$ cat src/rtl/fso_pkg.sv
// Shared constants and types for the FSO link deframer: sync word, PRBS15
// descrambler parameters, header field widths and the delineation states.
package fso_pkg;

    localparam logic [31:0] SYNC_WORD = 32'h1ACF_FC1D;

    localparam int          PRBS_W     = 15;
    localparam logic [14:0] PRBS_SEED  = 15'h7FFF;
    localparam int          PRBS_TAP_A = 14;
    localparam int          PRBS_TAP_B = 13;

    localparam int HDR_FIB_W = 16;
    localparam int HDR_BID_W = 16;

    typedef enum logic [1:0] {
        SEARCH   = 2'd0,
        HDR      = 2'd1,
        PLD      = 2'd2,
        SYNC_CHK = 2'd3
    } state_e;

endpackage

$ cat src/rtl/fso_descrambler.sv
// PRBS15 (x^15+x^14+1) descrambler for one 32-bit word, fully unrolled.
// The first generated bit lands on data bit 31; the caller holds the state.
module fso_descrambler
    import fso_pkg::*;
(
    input  logic [PRBS_W-1:0] i_state,
    input  logic [31:0]       i_data,
    output logic [PRBS_W-1:0] o_state,
    output logic [31:0]       o_data
);

    logic [PRBS_W-1:0] s;
    logic              fb;

    always_comb begin
        s      = i_state;
        fb     = 1'b0;
        o_data = i_data;
        for (int i = 31; i >= 0; i--) begin
            fb        = s[PRBS_TAP_A] ^ s[PRBS_TAP_B];
            o_data[i] = i_data[i] ^ fb;
            s         = {s[PRBS_W-2:0], fb};
        end
        o_state = s;
    end

endmodule

$ cat src/rtl/fso_deframer.sv
// RX frame delineator: hunts the sync word, keeps lock with a flywheel,
// parses the header and hands descrambled payload words downstream.
module fso_deframer
    import fso_pkg::*;
#(
    parameter int W                = 32,
    parameter int PAYLOAD_WORDS    = 16,
    parameter int FRAMES_PER_BLOCK = 255,
    parameter int LOCK_FRAMES      = 3,
    parameter int LOSS_FRAMES      = 4
) (
    input  logic         clk,
    input  logic         rst_n,
    input  logic [W-1:0] i_rx_data,
    input  logic         i_rx_valid,
    output logic         o_rx_ready,
    input  logic         descrambler_en,
    output logic [W-1:0] o_payload_data,
    output logic         o_payload_valid,
    input  logic         i_payload_ready,
    output logic         o_payload_block_start,
    output logic         o_locked,
    output logic [15:0]  o_frame_in_block,
    output logic [15:0]  o_block_id,
    output logic [15:0]  o_sync_err_cnt
);

    localparam int WCNT_W = (PAYLOAD_WORDS > 1) ? $clog2(PAYLOAD_WORDS) : 1;

    state_e               state_q, state_d;
    logic                 locked_q, locked_d;
    logic [3:0]           good_cnt_q, good_cnt_d, miss_cnt_q, miss_cnt_d;
    logic [WCNT_W-1:0]    wcnt_q, wcnt_d;
    logic [PRBS_W-1:0]    lfsr_q, lfsr_d, lfsr_nxt;
    logic [W-1:0]         pdata_q, pdata_d, descr_data;
    logic                 pvalid_q, pvalid_d, pbs_q, pbs_d;
    logic [HDR_BID_W-1:0] block_id_q, block_id_d;
    logic [HDR_FIB_W-1:0] fib_q, fib_d;
    logic [15:0]          err_q, err_d;

    logic       accept, sync_match, hdr_bad, pld_last, loss;
    logic [3:0] good_inc, miss_inc;

    assign o_rx_ready = !pvalid_q || i_payload_ready;
    assign accept     = i_rx_valid && o_rx_ready;
    assign sync_match = (i_rx_data == SYNC_WORD);
    assign hdr_bad    = i_rx_data[HDR_FIB_W-1:0] >= HDR_FIB_W'(FRAMES_PER_BLOCK);
    assign pld_last   = (wcnt_q == WCNT_W'(PAYLOAD_WORDS - 1));
    assign good_inc   = (good_cnt_q == 4'hF) ? good_cnt_q : good_cnt_q + 4'd1;
    assign miss_inc   = (miss_cnt_q == 4'hF) ? miss_cnt_q : miss_cnt_q + 4'd1;
    assign loss       = locked_q && (miss_inc >= 4'(LOSS_FRAMES));

    assign o_payload_data        = pdata_q;
    assign o_payload_valid       = pvalid_q;
    assign o_payload_block_start = pbs_q;
    assign o_locked              = locked_q;
    assign o_block_id            = block_id_q;
    assign o_frame_in_block      = fib_q;
    assign o_sync_err_cnt        = err_q;

    fso_descrambler u_descr (
        .i_state (lfsr_q),
        .i_data  (i_rx_data),
        .o_state (lfsr_nxt),
        .o_data  (descr_data)
    );

    always_ff @(posedge clk or negedge rst_n) begin
        if (!rst_n) begin
            state_q    <= SEARCH;
            locked_q   <= 1'b0;
            good_cnt_q <= '0;
            miss_cnt_q <= '0;
            wcnt_q     <= '0;
            lfsr_q     <= '0;
            pdata_q    <= '0;
            pvalid_q   <= 1'b0;
            pbs_q      <= 1'b0;
            block_id_q <= '0;
            fib_q      <= '0;
            err_q      <= '0;
        end else begin
            state_q    <= state_d;
            locked_q   <= locked_d;
            good_cnt_q <= good_cnt_d;
            miss_cnt_q <= miss_cnt_d;
            wcnt_q     <= wcnt_d;
            lfsr_q     <= lfsr_d;
            pdata_q    <= pdata_d;
            pvalid_q   <= pvalid_d;
            pbs_q      <= pbs_d;
            block_id_q <= block_id_d;
            fib_q      <= fib_d;
            err_q      <= err_d;
        end
    end

    always_comb begin
        state_d = state_q;
        if (accept) begin
            case (state_q)
                SEARCH:   if (sync_match) state_d = HDR;
                HDR:      state_d = hdr_bad ? SEARCH : PLD;
                PLD:      if (pld_last) state_d = SYNC_CHK;
                // A missed sync while locked is flywheeled as if it were the sync
                SYNC_CHK: state_d = (sync_match || (locked_q && !loss)) ? HDR : SEARCH;
                default:  state_d = SEARCH;
            endcase
        end
    end

    always_comb begin
        locked_d   = locked_q;
        good_cnt_d = good_cnt_q;
        miss_cnt_d = miss_cnt_q;
        wcnt_d     = wcnt_q;
        lfsr_d     = lfsr_q;
        pdata_d    = pdata_q;
        pvalid_d   = pvalid_q;
        pbs_d      = pbs_q;
        block_id_d = block_id_q;
        fib_d      = fib_q;
        err_d      = err_q;
        if (pvalid_q && i_payload_ready) begin
            pvalid_d = 1'b0;
            pbs_d    = 1'b0;
        end
        if (accept) begin
            case (state_q)
                SEARCH: if (sync_match) good_cnt_d = 4'd1;
                HDR: begin
                    if (hdr_bad) begin
                        locked_d   = 1'b0;
                        good_cnt_d = '0;
                        miss_cnt_d = '0;
                    end else begin
                        block_id_d = i_rx_data[W-1 -: HDR_BID_W];
                        fib_d      = i_rx_data[HDR_FIB_W-1:0];
                        wcnt_d     = '0;
                        lfsr_d     = PRBS_SEED;
                    end
                end
                PLD: begin
                    wcnt_d = wcnt_q + 1'b1;
                    lfsr_d = lfsr_nxt;
                    if (locked_q) begin
                        pdata_d  = descrambler_en ? descr_data : i_rx_data;
                        pvalid_d = 1'b1;
                        pbs_d    = (fib_q == '0) && (wcnt_q == '0);
                    end
                end
                SYNC_CHK: begin
                    if (sync_match) begin
                        miss_cnt_d = '0;
                        if (!locked_q) begin
                            good_cnt_d = good_inc;
                            if (good_inc >= 4'(LOCK_FRAMES)) locked_d = 1'b1;
                        end
                    end else begin
                        err_d = (err_q == 16'hFFFF) ? err_q : err_q + 16'd1;
                        if (locked_q) begin
                            miss_cnt_d = loss ? 4'd0 : miss_inc;
                            if (loss) locked_d = 1'b0;
                        end else begin
                            good_cnt_d = '0;
                        end
                    end
                end
                default: ;
            endcase
        end
    end

endmodule

$ cat config.mk
export PLATFORM = asap7
export DESIGN_NAME = fso_deframer
export DESIGN_NICKNAME = d
export VERILOG_FILES = /design/src/rtl/fso_pkg.sv /design/src/rtl/fso_descrambler.sv /design/src/rtl/fso_deframer.sv
export SDC_FILE = /design/constraint.sdc
export NUM_CORES = 1
export LEC_CHECK = 0
export ABC_AREA = 1
export BUFFER_PORTS_ARGS = -buffer_cell BUFx4_ASAP7_75t_R
export CORE_AREA = 1 1 22.7 22.9
export CORNER = BC
export CTS_CLUSTER_DIAMETER = 25
export DETAILED_ROUTE_END_ITERATION = 10
export DIE_AREA = 0 0 23.7 23.9
export GPL_TIMING_DRIVEN = 1
export MAX_ROUTING_LAYER = M5
export PLACE_DENSITY = 0.39
export SYNTH_ARGS = -nofsm -noshare
export SYNTH_HDL_FRONTEND = slang
export SYNTH_HIERARCHICAL = 1
export SYNTH_MINIMUM_KEEP_SIZE = 0
export SYNTH_SLANG_ARGS = --single-unit
$ cat constraint.sdc
# times in ps, capacitances in fF
create_clock -name clk -period 270 [get_ports clk]
set_input_delay 27 -clock clk [delete_from_list [all_inputs] [get_ports clk]]
set_output_delay 27 -clock clk [all_outputs]
set_load 3 [all_outputs]
# Word-level counts from Yosys, hierarchy flattened
# Cells that the tools add are included.
# word_totals
regBits	112
inputBits	37
output_inout_bits	84
# op_classes
addsub	4
n_lt_le_gt_ge	3
n_eq_ne	14
mux	37
n_bitwise	67
n_reduce_logical	23
# ops
cell	n
$xor A1 B1 Y1	64
$mux W4	11
$eq A32 B29 Y1 const B	1
$mux W32	1
$pmux W15 S2	1
$add A16 B1 Y16 const B	1
$eq A16 B16 Y1 const B	1
$ge A16 B8 Y1 const B	1
$logic_not A16 Y1	1
$pmux W4 S2	2
$mux W1	15
$mux W15	1
$reduce_and A3 Y1	5
$add A4 B1 Y4 const B	3
$eq A4 B4 Y1 const B	3
$pmux W4 S3	1
$ne A2 B2 Y1 const B	5
$pmux W2 S4	1
$reduce_and A4 Y1	2
$mux W2	3
$logic_and A1 B1 Y1	5
$reduce_and A5 Y1	1
$eq A2 B2 Y1 const B	2
$ge A4 B2 Y1 const B	1
other kinds (11)	16

# Longest topological paths before layout
# Gate-level depths: netlist of run 1.
# logic_depth
word_depth	9
mapped_depth	11
ltp_nobuf	10

# Hierarchy
# Netlist of run 1, hierarchy kept.
# modules_own_cells
mod	instances	cells_per_inst	area_per_inst_um2	seq_area_each_um2
fso_deframer	1	758	96.505	42.457
fso_descrambler	1	65	10.396	0.000

# Worst setup path before layout of run 1
# No wires, ideal clock.
# synth_path
kind	register to register
startpoint	register state_q[1]
endpoint	register block_id_q[15], in the netlist o_block_id[15]
setup_ps	14.6
t_arrival_ps	200.2
slack_ps	55.2
stages_incl_launch_ff	11
cell_sequence	DFFASRHQNx1 > INVx1 > NOR2x1 > NAND2x1 > INVx1 > NAND2x1 > NOR2x1 > NAND2x1 > BUFx3 > BUFx4f > OA21x2
# synth_via
elab_chain_len	2
# synth_rtl
element	line_no	text
from (decl)	fso_deframer.sv:30	state_e state_q, state_d;
from (signal assigned)	fso_deframer.sv:83	state_q <= state_d;
$eq A2 B1 Y1	fso_deframer.sv:129	case (state_q)
$reduce_and A3 Y1 (no line)	n/a	
to (signal assigned)	fso_deframer.sv:92	block_id_q <= block_id_d;
to (decl)	fso_deframer.sv:37	logic [HDR_BID_W-1:0] block_id_q, block_id_d;
# No other way between the ends.
# A chain may end at the register's enable or synchronous reset.

# Worst setup path after layout of run 1
# layout_path
startpoint	register err_q[0], in the netlist o_sync_err_cnt[0]
endpoint	register err_q[0], in the netlist o_sync_err_cnt[0]
# layout_via
elab_chain_len	3
elab_cells_between_ends	4
classes_between	add/sub (1); eq/ne (1); bitwise (1); reduce/logical (1)
# layout_rtl
element	line_no	text
from (decl)	fso_deframer.sv:39	logic [15:0] err_q, err_d;
from (signal assigned)	fso_deframer.sv:94	err_q <= err_d;
parallel branches: the longest is 3 deep, another holds $add A16 B1 Y16	n/a	
# Several ways; the timed one is not identified.

==> results of run 1 <==
## cell type report
type	count	area (um2)	share of cell area
Clock buffer	13	2.23	0.0170
Clock inverter	2	0.146	0.00111
Inverter	177	7.93	0.0606
Multi-Input combinational cell	506	53.9	0.412
Sequential cell	112	42.5	0.324
Tap cell	160	4.67	0.0356
Tie cell	112	4.90	0.0374
Timing Repair Buffer	147	14.7	0.112
## through the flow
step	instances	hold slack, ps	instance area (um2)	total power, W	setup slack [ps]
detailed placement	1203	38.0	128	0.000758	42.3
finish	1229	4.64	131	0.00118	40.4
global placement	1203	38.3	128	0.000758	43.6
CTS	1223	0.102	130	0.00120	39.1
floorplan	934	10.1	112	0.000679	55.2
global route	1229	0.151	131	0.00123	31.9
## routing by layer
layer / track usage / wire length [um]
M2: 0.137 / 1190
M3: 0.113 / 1240
M4: 0.0225 / 158
M5: 0.0145 / 85
M6: - / 0
M7: - / 0
## final timing paths
check | start | slack (ps) | end
max | o_sync_err_cnt[0] | 40 | o_sync_err_cnt[0]
min | i_rx_data[17] | 5 | o_block_id[1]
max reg2reg | o_sync_err_cnt[0] | 40 | o_sync_err_cnt[0]
min reg2reg | o_sync_err_cnt[15] | 38 | o_sync_err_cnt[15]
max in group asynchronous | rst_n | 175 | lfsr_q[7]
min in group asynchronous | rst_n | 11 | o_sync_err_cnt[13]
## cell families (layout without fill, tap and decap cells)
group	count (synthesis)	in the layout	synth area share
simple gates	283	283	0.245
buf+inv	204	339	0.0989
compound gates	148	148	0.146
flops	112	112	0.397
xor+xnor	75	75	0.113
other cells	1	112	0.000409
## state kept, by name (all words and copies together), names as in the netlist, 2 cells and up
register / flops
o_sync_err_cnt: 16
state_q: 2
o_payload_data: 32
o_frame_in_block: 16
miss_cnt_q: 4
o_block_id: 16
good_cnt_q: 4
lfsr_q: 15
wcnt_q: 4
## report_power, final
part	switching [W]	internal [W]	total [W]
Clock	0.000219	0.000218	0.000437
Combinational	0.000163	0.000122	0.000284
Sequential	0.0000148	0.000447	0.000462
## placed cells by master, fill, tap and decap left out
| master | Yosys | layout |
|---|---|---|
| INVx1 | 166 | 166 |
| NAND2x1 | 123 | 122 |
| BUFx4 | 0 | 120 |
| DFFASRHQNx1 | 112 | 112 |
| TIEHIx1 | 1 | 112 |
| NOR2x1 | 98 | 98 |
| XOR2x2 | 71 | 71 |
| AO21x1 | 59 | 59 |
| OA21x2 | 40 | 40 |
| AND2x2 | 24 | 24 |
| OAI21x1 | 21 | 21 |
| AOI22x1 | 15 | 15 |
| BUFx2 | 13 | 12 |
| BUFx3 | 9 | 12 |
| BUFx8 | 0 | 11 |
| INVx2 | 9 | 9 |
| AOI21x1 | 9 | 9 |
| AND4x1 | 7 | 7 |
| AND3x1 | 6 | 6 |
| NAND3x1 | 6 | 6 |
| NOR2x2 | 5 | 5 |
| NOR3x1 | 5 | 5 |
| INVx3 | 2 | 4 |
| BUFx6f | 1 | 4 |
| XOR2x1 | 4 | 4 |
| OR2x2 | 3 | 3 |
| NAND2x2 | 2 | 3 |
| OR4x1 | 3 | 3 |
| AOI211x1 | 2 | 2 |
| AND2x4 | 1 | 1 |
| AO221x1 | 1 | 1 |
| OA22x2 | 1 | 1 |
| BUFx12 | 0 | 1 |
## cells in the mapped netlist, types with 7 or more instances
cell type	n	area, um2
NAND2x1	123	10.8
AND2x2	24	2.10
AND4x1	7	0.714
AO21x1	59	5.16
BUFx3	9	0.787
NOR2x1	98	8.57
BUFx2	13	0.948
AOI21x1	9	1.05
DFFASRHQNx1	112	42.5
AOI22x1	15	2.19
XOR2x2	71	11.4
INVx2	9	0.525
INVx1	166	7.26
OA21x2	40	4.08
OAI21x1	21	2.45
==> reports/metrics.cfg, run 1 <==
[sta]
slew_violations=0
fin_tns_setup_ps=0
fmax_mhz=4360
finalCriticalPeriod_ps=230
period_share=0.850
setup_viol=0
rsz0062_at_grt=no
clock_skew_ps=3.28
finalHoldViolCount=0
slew_headroom=0.481
tightest_slew_ps=166

[pwr]
p_leak_nw=80.3
powerDensity_nw_per_um2=9030
ir_drop_uv=3630

[finish]
fill_cells=2250
area_growth_pct=22.4
fin_util=0.280
drive_gt1_frac=0.300
n_antenna_cell=0
num-nets-final=1102

[setup_path]
worst-path-buf-inv=0
cp_common_cell=NAND3x1
cp.depth=6
cp-end-kind=register
crit_chain=NOR2x1 > NAND3x1 > NOR3x1 > NAND2x1 > NAND3x1 > XOR2x2
startpoint_type=register
critical_path_required_ps=303
critPathKind=reg2reg
worst_ep_arrival_time_ps=263
slowest_delay_ps=52
cpMaxStageDelayCell=DFFASRHQNx1
worstPathMaxFanout=8
worst_path_dominant_cell_family=simple AND/OR/NAND/NOR gates
ff2ff_path_depth=6

[die]
die_h_um=23.9
rows=80
boundaryPins=121
core_um2=468
dieArea_um2=566
start_util=0.229
die_width_um=23.7

[global_routing]
grt_first_pass_wirelength_um=4000
grt_pass1_vias=6787
grt_max_degree=65
overflow=0
grtUsageTotal=0.0766

[cts]
cts_resized=0
path_clk_slew_ps=17
cts_buffer_depth=2
post-cts-setup-buffers=0
postCtsHoldBufs=5
numCtsBuffers=9
cts.sink_count=112
cts_tree=built
worstSkewPairLatency_ps=45
root_buffer=BUFx8
htreeDepth=3

[logic_synthesis]
netlist_area_um2=107
ys.warnings.count=33
yosysSeqAreaShare=0.397
avgSynthCellArea_um2=0.130
ys_ff_latch=112
ys_types=32
synthFlopType=DFFASRHQNx1
ys_async_sr_fraction=1.00
syn_inst=823

[detailed_routing]
viasPerCell=5.80
drtIter0Drc=63
drtAntennaViolNets=0
dr.pass1.iters=4
drc=0
wl_um=2680
via_count=7132
wl_per_cell_um=2.18

[placement]
place.port_buffers=120
hpwl_um=2110
gp_congestion=0.585

[run]
maxCapViolCount=0

[min_path]
hold_path.class=in2reg
holdPathStages=2

[outcome]
status=completed

No activity file was read; power rests on OpenSTA's default activity.
==> inputs of run 2 (changes only) <==
==> constraint.sdc (replaced) <==
# times in ps, capacitances in fF
create_clock -name clk -period 270 [get_ports clk]
set_input_delay 67.5 -clock clk [delete_from_list [all_inputs] [get_ports clk]]
set_output_delay 67.5 -clock clk [all_outputs]
set_load 3 [all_outputs]
==> reports/metrics.cfg, run 2 (synthesis gave the netlist of run 1 again) <==
[setup_path]
worst_path_dominant_cell_family=simple AND/OR/NAND/NOR gates  ; unchanged
cp-end-kind=register  ; unchanged
worst_ep_arrival_time_ps=267  ; was 263 ps
cpMaxStageDelayCell=DFFASRHQNx1  ; unchanged
slowest_delay_ps=56  ; was 52 ps
ff2ff_path_depth=9  ; was 6
critPathKind=reg2reg  ; unchanged
r2r_end=o_block_id[8]  ; was o_sync_err_cnt[0]
r2r_slack_ps=36  ; was 40 ps
critical_path_required_ps=303  ; about the same
rr_startpoint=state_q[1]  ; was o_sync_err_cnt[0]
worst-path-buf-inv=3  ; was 0
worstPathMaxFanout=23  ; was 8
crit_chain=INVx1 > NOR2x1 > NAND2x1 > INVx1 > NAND2x1 > NOR2x1 > NAND2x2 > BUFx6f > OA21x2  ; was NOR2x1 > NAND3x1 > NOR3x1 > NAND2x1 > NAND3x1 > XOR2x2
startpoint_type=register  ; unchanged

[sta]
whs_ps=25.2  ; was 4.64 ps
fmax_mhz=4270  ; was 4360 MHz
period_share=0.868  ; was 0.850
clock_skew_ps=3.48  ; was 3.28 ps
finalHoldViolCount=0  ; unchanged
finalCriticalPeriod_ps=234  ; was 230 ps
tightest_slew_ps=125  ; was 166 ps
slew_headroom=0.610  ; was 0.481
setup_viol=0  ; unchanged
fin_tns_setup_ps=0  ; unchanged
rsz0062_at_grt=no  ; unchanged
slew_violations=0  ; unchanged

[cts]
post-cts-setup-buffers=0  ; unchanged
postCtsHoldBufs=0  ; was 5
htreeDepth=3  ; unchanged
cts.sink_count=112  ; unchanged
cts_resized=0  ; unchanged
cts_buffer_depth=2  ; unchanged
worstSkewPairLatency_ps=46  ; was 45 ps
numCtsBuffers=9  ; unchanged
cts_tree=built  ; unchanged
path_clk_slew_ps=17  ; about the same
root_buffer=BUFx8  ; unchanged

[detailed_routing]
drc=0  ; unchanged
wl_per_cell_um=2.19  ; was 2.18 um
dr.pass1.iters=3  ; was 4
drtAntennaViolNets=0  ; unchanged
viasPerCell=5.82  ; was 5.80
via_count=7104  ; was 7,132
wl_um=2670  ; was 2680 um
wl_m3_um=1250  ; was 1240 um
drtIter0Drc=147  ; was 63
wl_m2_um=1190  ; about the same
m4_length_um=146  ; was 158 um

[finish]
largest_reg_flops=32  ; unchanged
layout_common_cells=INVx1 (166), NAND2x1 (122), BUFx4 (120), DFFASRHQNx1 (112), TIEHIx1 (112)  ; unchanged
n_antenna_cell=0  ; unchanged
final_common_cell=INVx1  ; unchanged
area_growth_pct=22.5  ; was 22.4%
drive_gt1_frac=0.295  ; was 0.300
fill_cells=2277  ; was 2,250
num-nets-final=1094  ; was 1,102

[die]
rows=80  ; unchanged
boundaryPins=121  ; unchanged
core_um2=468  ; unchanged
dieArea_um2=566  ; unchanged
die_h_um=23.9  ; unchanged
die_width_um=23.7  ; unchanged
start_util=0.229  ; unchanged

[outcome]
status=completed  ; unchanged

[global_routing]
grt_pass1_vias=6863  ; was 6,787
grt_max_degree=46  ; was 65
grt_first_pass_wirelength_um=4000  ; about the same
overflow=0  ; unchanged
grtUsageTotal=0.0764  ; was 0.0766

[pwr]
ir_drop_uv=3130  ; was 3630 uV
powerDensity_nw_per_um2=9090  ; was 9030 nW/um2
p_leak_nw=80.5  ; was 80.3 nW

[min_path]
hold_path.class=in2async  ; was in2reg

[placement]
gp_congestion=0.593  ; was 0.585
hpwl_um=2140  ; was 2110 um
place.port_buffers=120  ; unchanged

[run]
maxCapViolCount=0  ; unchanged

[run 2: cell types whose count changed in the layout (fill, tap and decap cells not counted)]
cell	change
BUFx2	-12
BUFx3	-2
BUFx6f	+5
CKINVDCx5p33	+1
INVx3	-1
INVx4	+1
[run 2: report_power, final]
| group | switching (W) | internal (W) | total [W] |
|---|---|---|---|
| combinational | 0.000162 | 0.000120 | 0.000282 |
| sequential | 0.0000153 | 0.000447 | 0.000462 |
| clock | 0.000229 | 0.000217 | 0.000446 |
| total | 0.000406 | 0.000783 | 0.00119 |
[run 2: final cells by class]
type	instances	area, um2	share of cell area
Multi-Input combinational cell	506	53.9	0.412
Timing Repair Buffer	139	14.4	0.110
Inverter	177	7.93	0.0606
Clock buffer	12	2.16	0.0165
Sequential cell	112	42.5	0.324
Tap cell	160	4.67	0.0356
Clock inverter	3	0.481	0.00368
Tie cell	112	4.90	0.0374
[run 2: per-stage QoR]
step                std cells  power, W  worst slack, ps  cell area, um2   util
floorplan                 934  0.000679             44.8             112      -
global placement         1206  0.000760             15.4             128  0.274
detailed placement       1206  0.000759             15.2             128  0.274
CTS                      1221   0.00121             36.1             131  0.280
global route             1221   0.00124             24.2             131  0.280
finish                   1221   0.00119             35.6             131  0.280
[run 2: routing by layer]
layer,GRT usage,part of all wire
M4,0.0181,0.055
M3,0.113,0.47
M6,-,0
M2,0.137,0.44
M7,-,0
M5,0.0184,0.034
[run 2: how the worst max path moves through the flow]
stage / slack (ps) / to / cells after the start / startpoint
finish: 36 / o_block_id[8] / 9 / state_q[1]
global route: 24 / o_block_id[9] / 9 / state_q[1]
CTS: 36 / o_block_id[9] / 9 / state_q[1]
detailed placement: 15 / o_sync_err_cnt[5] / 10 / i_rx_data[4]
global placement: 15 / o_sync_err_cnt[7] / 10 / i_rx_data[4]
floorplan: 45 / o_sync_err_cnt[0] / 8 / i_rx_data[9]
==> inputs of run 3 (changes only) <==
Settings changed: CORE_AREA 1 1 22.7 22.9 to 1 1 15.1 15.3, DIE_AREA 0 0 23.7 23.9 to 0 0 16.1 16.3, PLACE_DENSITY 0.39 to 0.76.
==> reports/metrics.cfg, run 3 (synthesis gave the netlist of run 1 again) <==
[outcome]
status=completed  ; unchanged

[finish]
fin_util=0.651  ; was 0.280
final_common_cell=INVx1  ; unchanged
layout_common_cells=INVx1 (166), BUFx4 (129), NAND2x1 (122), DFFASRHQNx1 (112), TIEHIx1 (112)  ; was INVx1 (166), NAND2x1 (122), BUFx4 (120), DFFASRHQNx1 (112), TIEHIx1 (112)
area_growth_pct=20.1  ; was 22.5%
num-nets-final=1093  ; was 1,094
drive_gt1_frac=0.295  ; unchanged
largest_reg_flops=32  ; unchanged
n_antenna_cell=0  ; unchanged

[sta]
whs_ps=25.1  ; was 25.2 ps
setup_viol=0  ; unchanged
tightest_slew_ps=173  ; was 125 ps
clock_skew_ps=4.40  ; was 3.48 ps
period_share=0.878  ; was 0.868
slew_headroom=0.460  ; was 0.610
fmax_mhz=4220  ; was 4270 MHz
finalHoldViolCount=0  ; unchanged
finalCriticalPeriod_ps=237  ; was 234 ps
rsz0062_at_grt=no  ; unchanged
fin_ws_ps=33.0  ; was 35.6 ps
fin_tns_setup_ps=0  ; unchanged
slew_violations=0  ; unchanged

[die]
start_util=0.542  ; was 0.229
die_h_um=16.3  ; was 23.9 um
boundaryPins=121  ; unchanged
core_um2=197  ; was 468 um2
die_width_um=16.1  ; was 23.7 um
dieArea_um2=262  ; was 566 um2
rows=52  ; was 80

[detailed_routing]
drc=0  ; unchanged
wl_um=2040  ; was 2670 um
viasPerCell=6.18  ; was 5.82
wl_per_cell_um=1.75  ; was 2.19 um
drtAntennaViolNets=0  ; unchanged
via_count=7194  ; was 7,104
drtIter0Drc=194  ; was 147
dr.pass1.iters=4  ; was 3

[setup_path]
cpMaxStageDelayCell=DFFASRHQNx1  ; unchanged
critical_path_required_ps=309  ; was 303 ps
critPathKind=reg2reg  ; unchanged
worst_path_dominant_cell_family=simple AND/OR/NAND/NOR gates  ; unchanged
slowest_delay_ps=58  ; was 56 ps
worstPathMaxFanout=18  ; was 23
crit_chain=INVx1 > NOR2x1 > NAND2x1 > INVx1 > NAND2x1 > NOR2x1 > NAND2x2 > BUFx6f > OA21x2  ; unchanged
worst-path-buf-inv=3  ; unchanged
startpoint_type=register  ; unchanged
r2r_slack_ps=33  ; was 36 ps
cp-end-kind=register  ; unchanged
worst_ep_arrival_time_ps=276  ; was 267 ps

[pwr]
pwr-share-clk=0.333  ; was 0.375
p_leak_nw=79.9  ; was 80.5 nW
internal_power_w=0.000730  ; was 0.000783 W
powerDensity_nw_per_um2=8580  ; was 9090 nW/um2
p_comb_frac=0.250  ; was 0.237
p_switching_w=0.000372  ; was 0.000406 W
ir_drop_uv=3630  ; was 3130 uV
seqPwrFrac=0.416  ; was 0.388
netSwitchingFraction=0.337  ; was 0.341

[placement]
place.port_buffers=120  ; unchanged
gp_congestion=0.621  ; was 0.593
post-place-ws_ps=16.0  ; was 15.2 ps
hpwl_um=1630  ; was 2140 um

[global_routing]
overflow=0  ; unchanged
grt_max_degree=61  ; was 46
grt_first_pass_wirelength_um=3310  ; was 4000 um
grt_pass1_vias=6823  ; was 6,863
grtUsageTotal=0.127  ; was 0.0764

[cts]
postCtsHoldBufs=0  ; unchanged
cts_buffer_depth=2  ; unchanged
worstSkewPairLatency_ps=52  ; was 46 ps
cts.sink_count=112  ; unchanged
post-cts-setup-buffers=0  ; unchanged
htreeDepth=3  ; unchanged
cts_tree=built  ; unchanged
cts_resized=0  ; unchanged
path_clk_slew_ps=24  ; was 17 ps
numCtsBuffers=9  ; unchanged
root_buffer=BUFx4  ; was BUFx8

[run]
maxCapViolCount=0  ; unchanged

[min_path]
hold_path.class=in2async  ; unchanged

run 3: final cells by class:
type	count	area (um2)
clock inverters	1	0.0875
well taps	104	3.03
flip-flops and latches	112	42.5
clock buffers	15	1.82
multi-input cells	506	53.9
inverters	177	7.93
repair buffers	138	14.3
tie cells	112	4.90
fillers	1136	68.7
run 3: final timing paths:
kind | from | end | cells past startpoint
min in group clk | i_rx_data[25] | o_block_id[9] | 2
max | state_q[1] | o_block_id[6] | 9
max in group asynchronous | rst_n | o_sync_err_cnt[11] | 2
min | rst_n | o_payload_data[4] | 1
max reg2reg | state_q[1] | o_block_id[6] | 9
min reg2reg | o_sync_err_cnt[15] | o_sync_err_cnt[15] | 1
run 3: power groups by stage:
stage / Clock, W / Sequential [W] / Combinational, W
detailed placement: 0 / 0.000473 / 0.000275
floorplan: 0 / 0.000467 / 0.000212
global placement: 0 / 0.000473 / 0.000274
global route: 0.000384 / 0.000460 / 0.000290
finish: 0.000367 / 0.000459 / 0.000276
CTS: 0.000371 / 0.000459 / 0.000276
run 3: through the flow:
stage	std cells	power, W	instance area, um2
after CTS	1165	0.00111	128
after detailed placement	1149	0.000749	126
after global routing	1165	0.00113	128
final	1165	0.00110	128
after global placement	1149	0.000747	126
after floorplan	934	0.000679	112
run 3: worst reg2reg max path: stages (launching register included):
cell and delay [ps]:
DFFASRHQNx1 58, INVx1 22, NOR2x1 13, NAND2x1 16
INVx1 9, NAND2x1 15, NOR2x1 16, NAND2x2 27
BUFx6f 28, OA21x2 24
run 3: per-layer routing:
layer | track usage | vias up | wire (um)
M7 | - | - | 0
M6 | - | 0 | 0
M5 | 0.0291 | 0 | 77
M4 | 0.0191 | 71 | 162
M3 | 0.191 | 335 | 972
M2 | 0.238 | 3969 | 826
M1 | - | 2819 | -
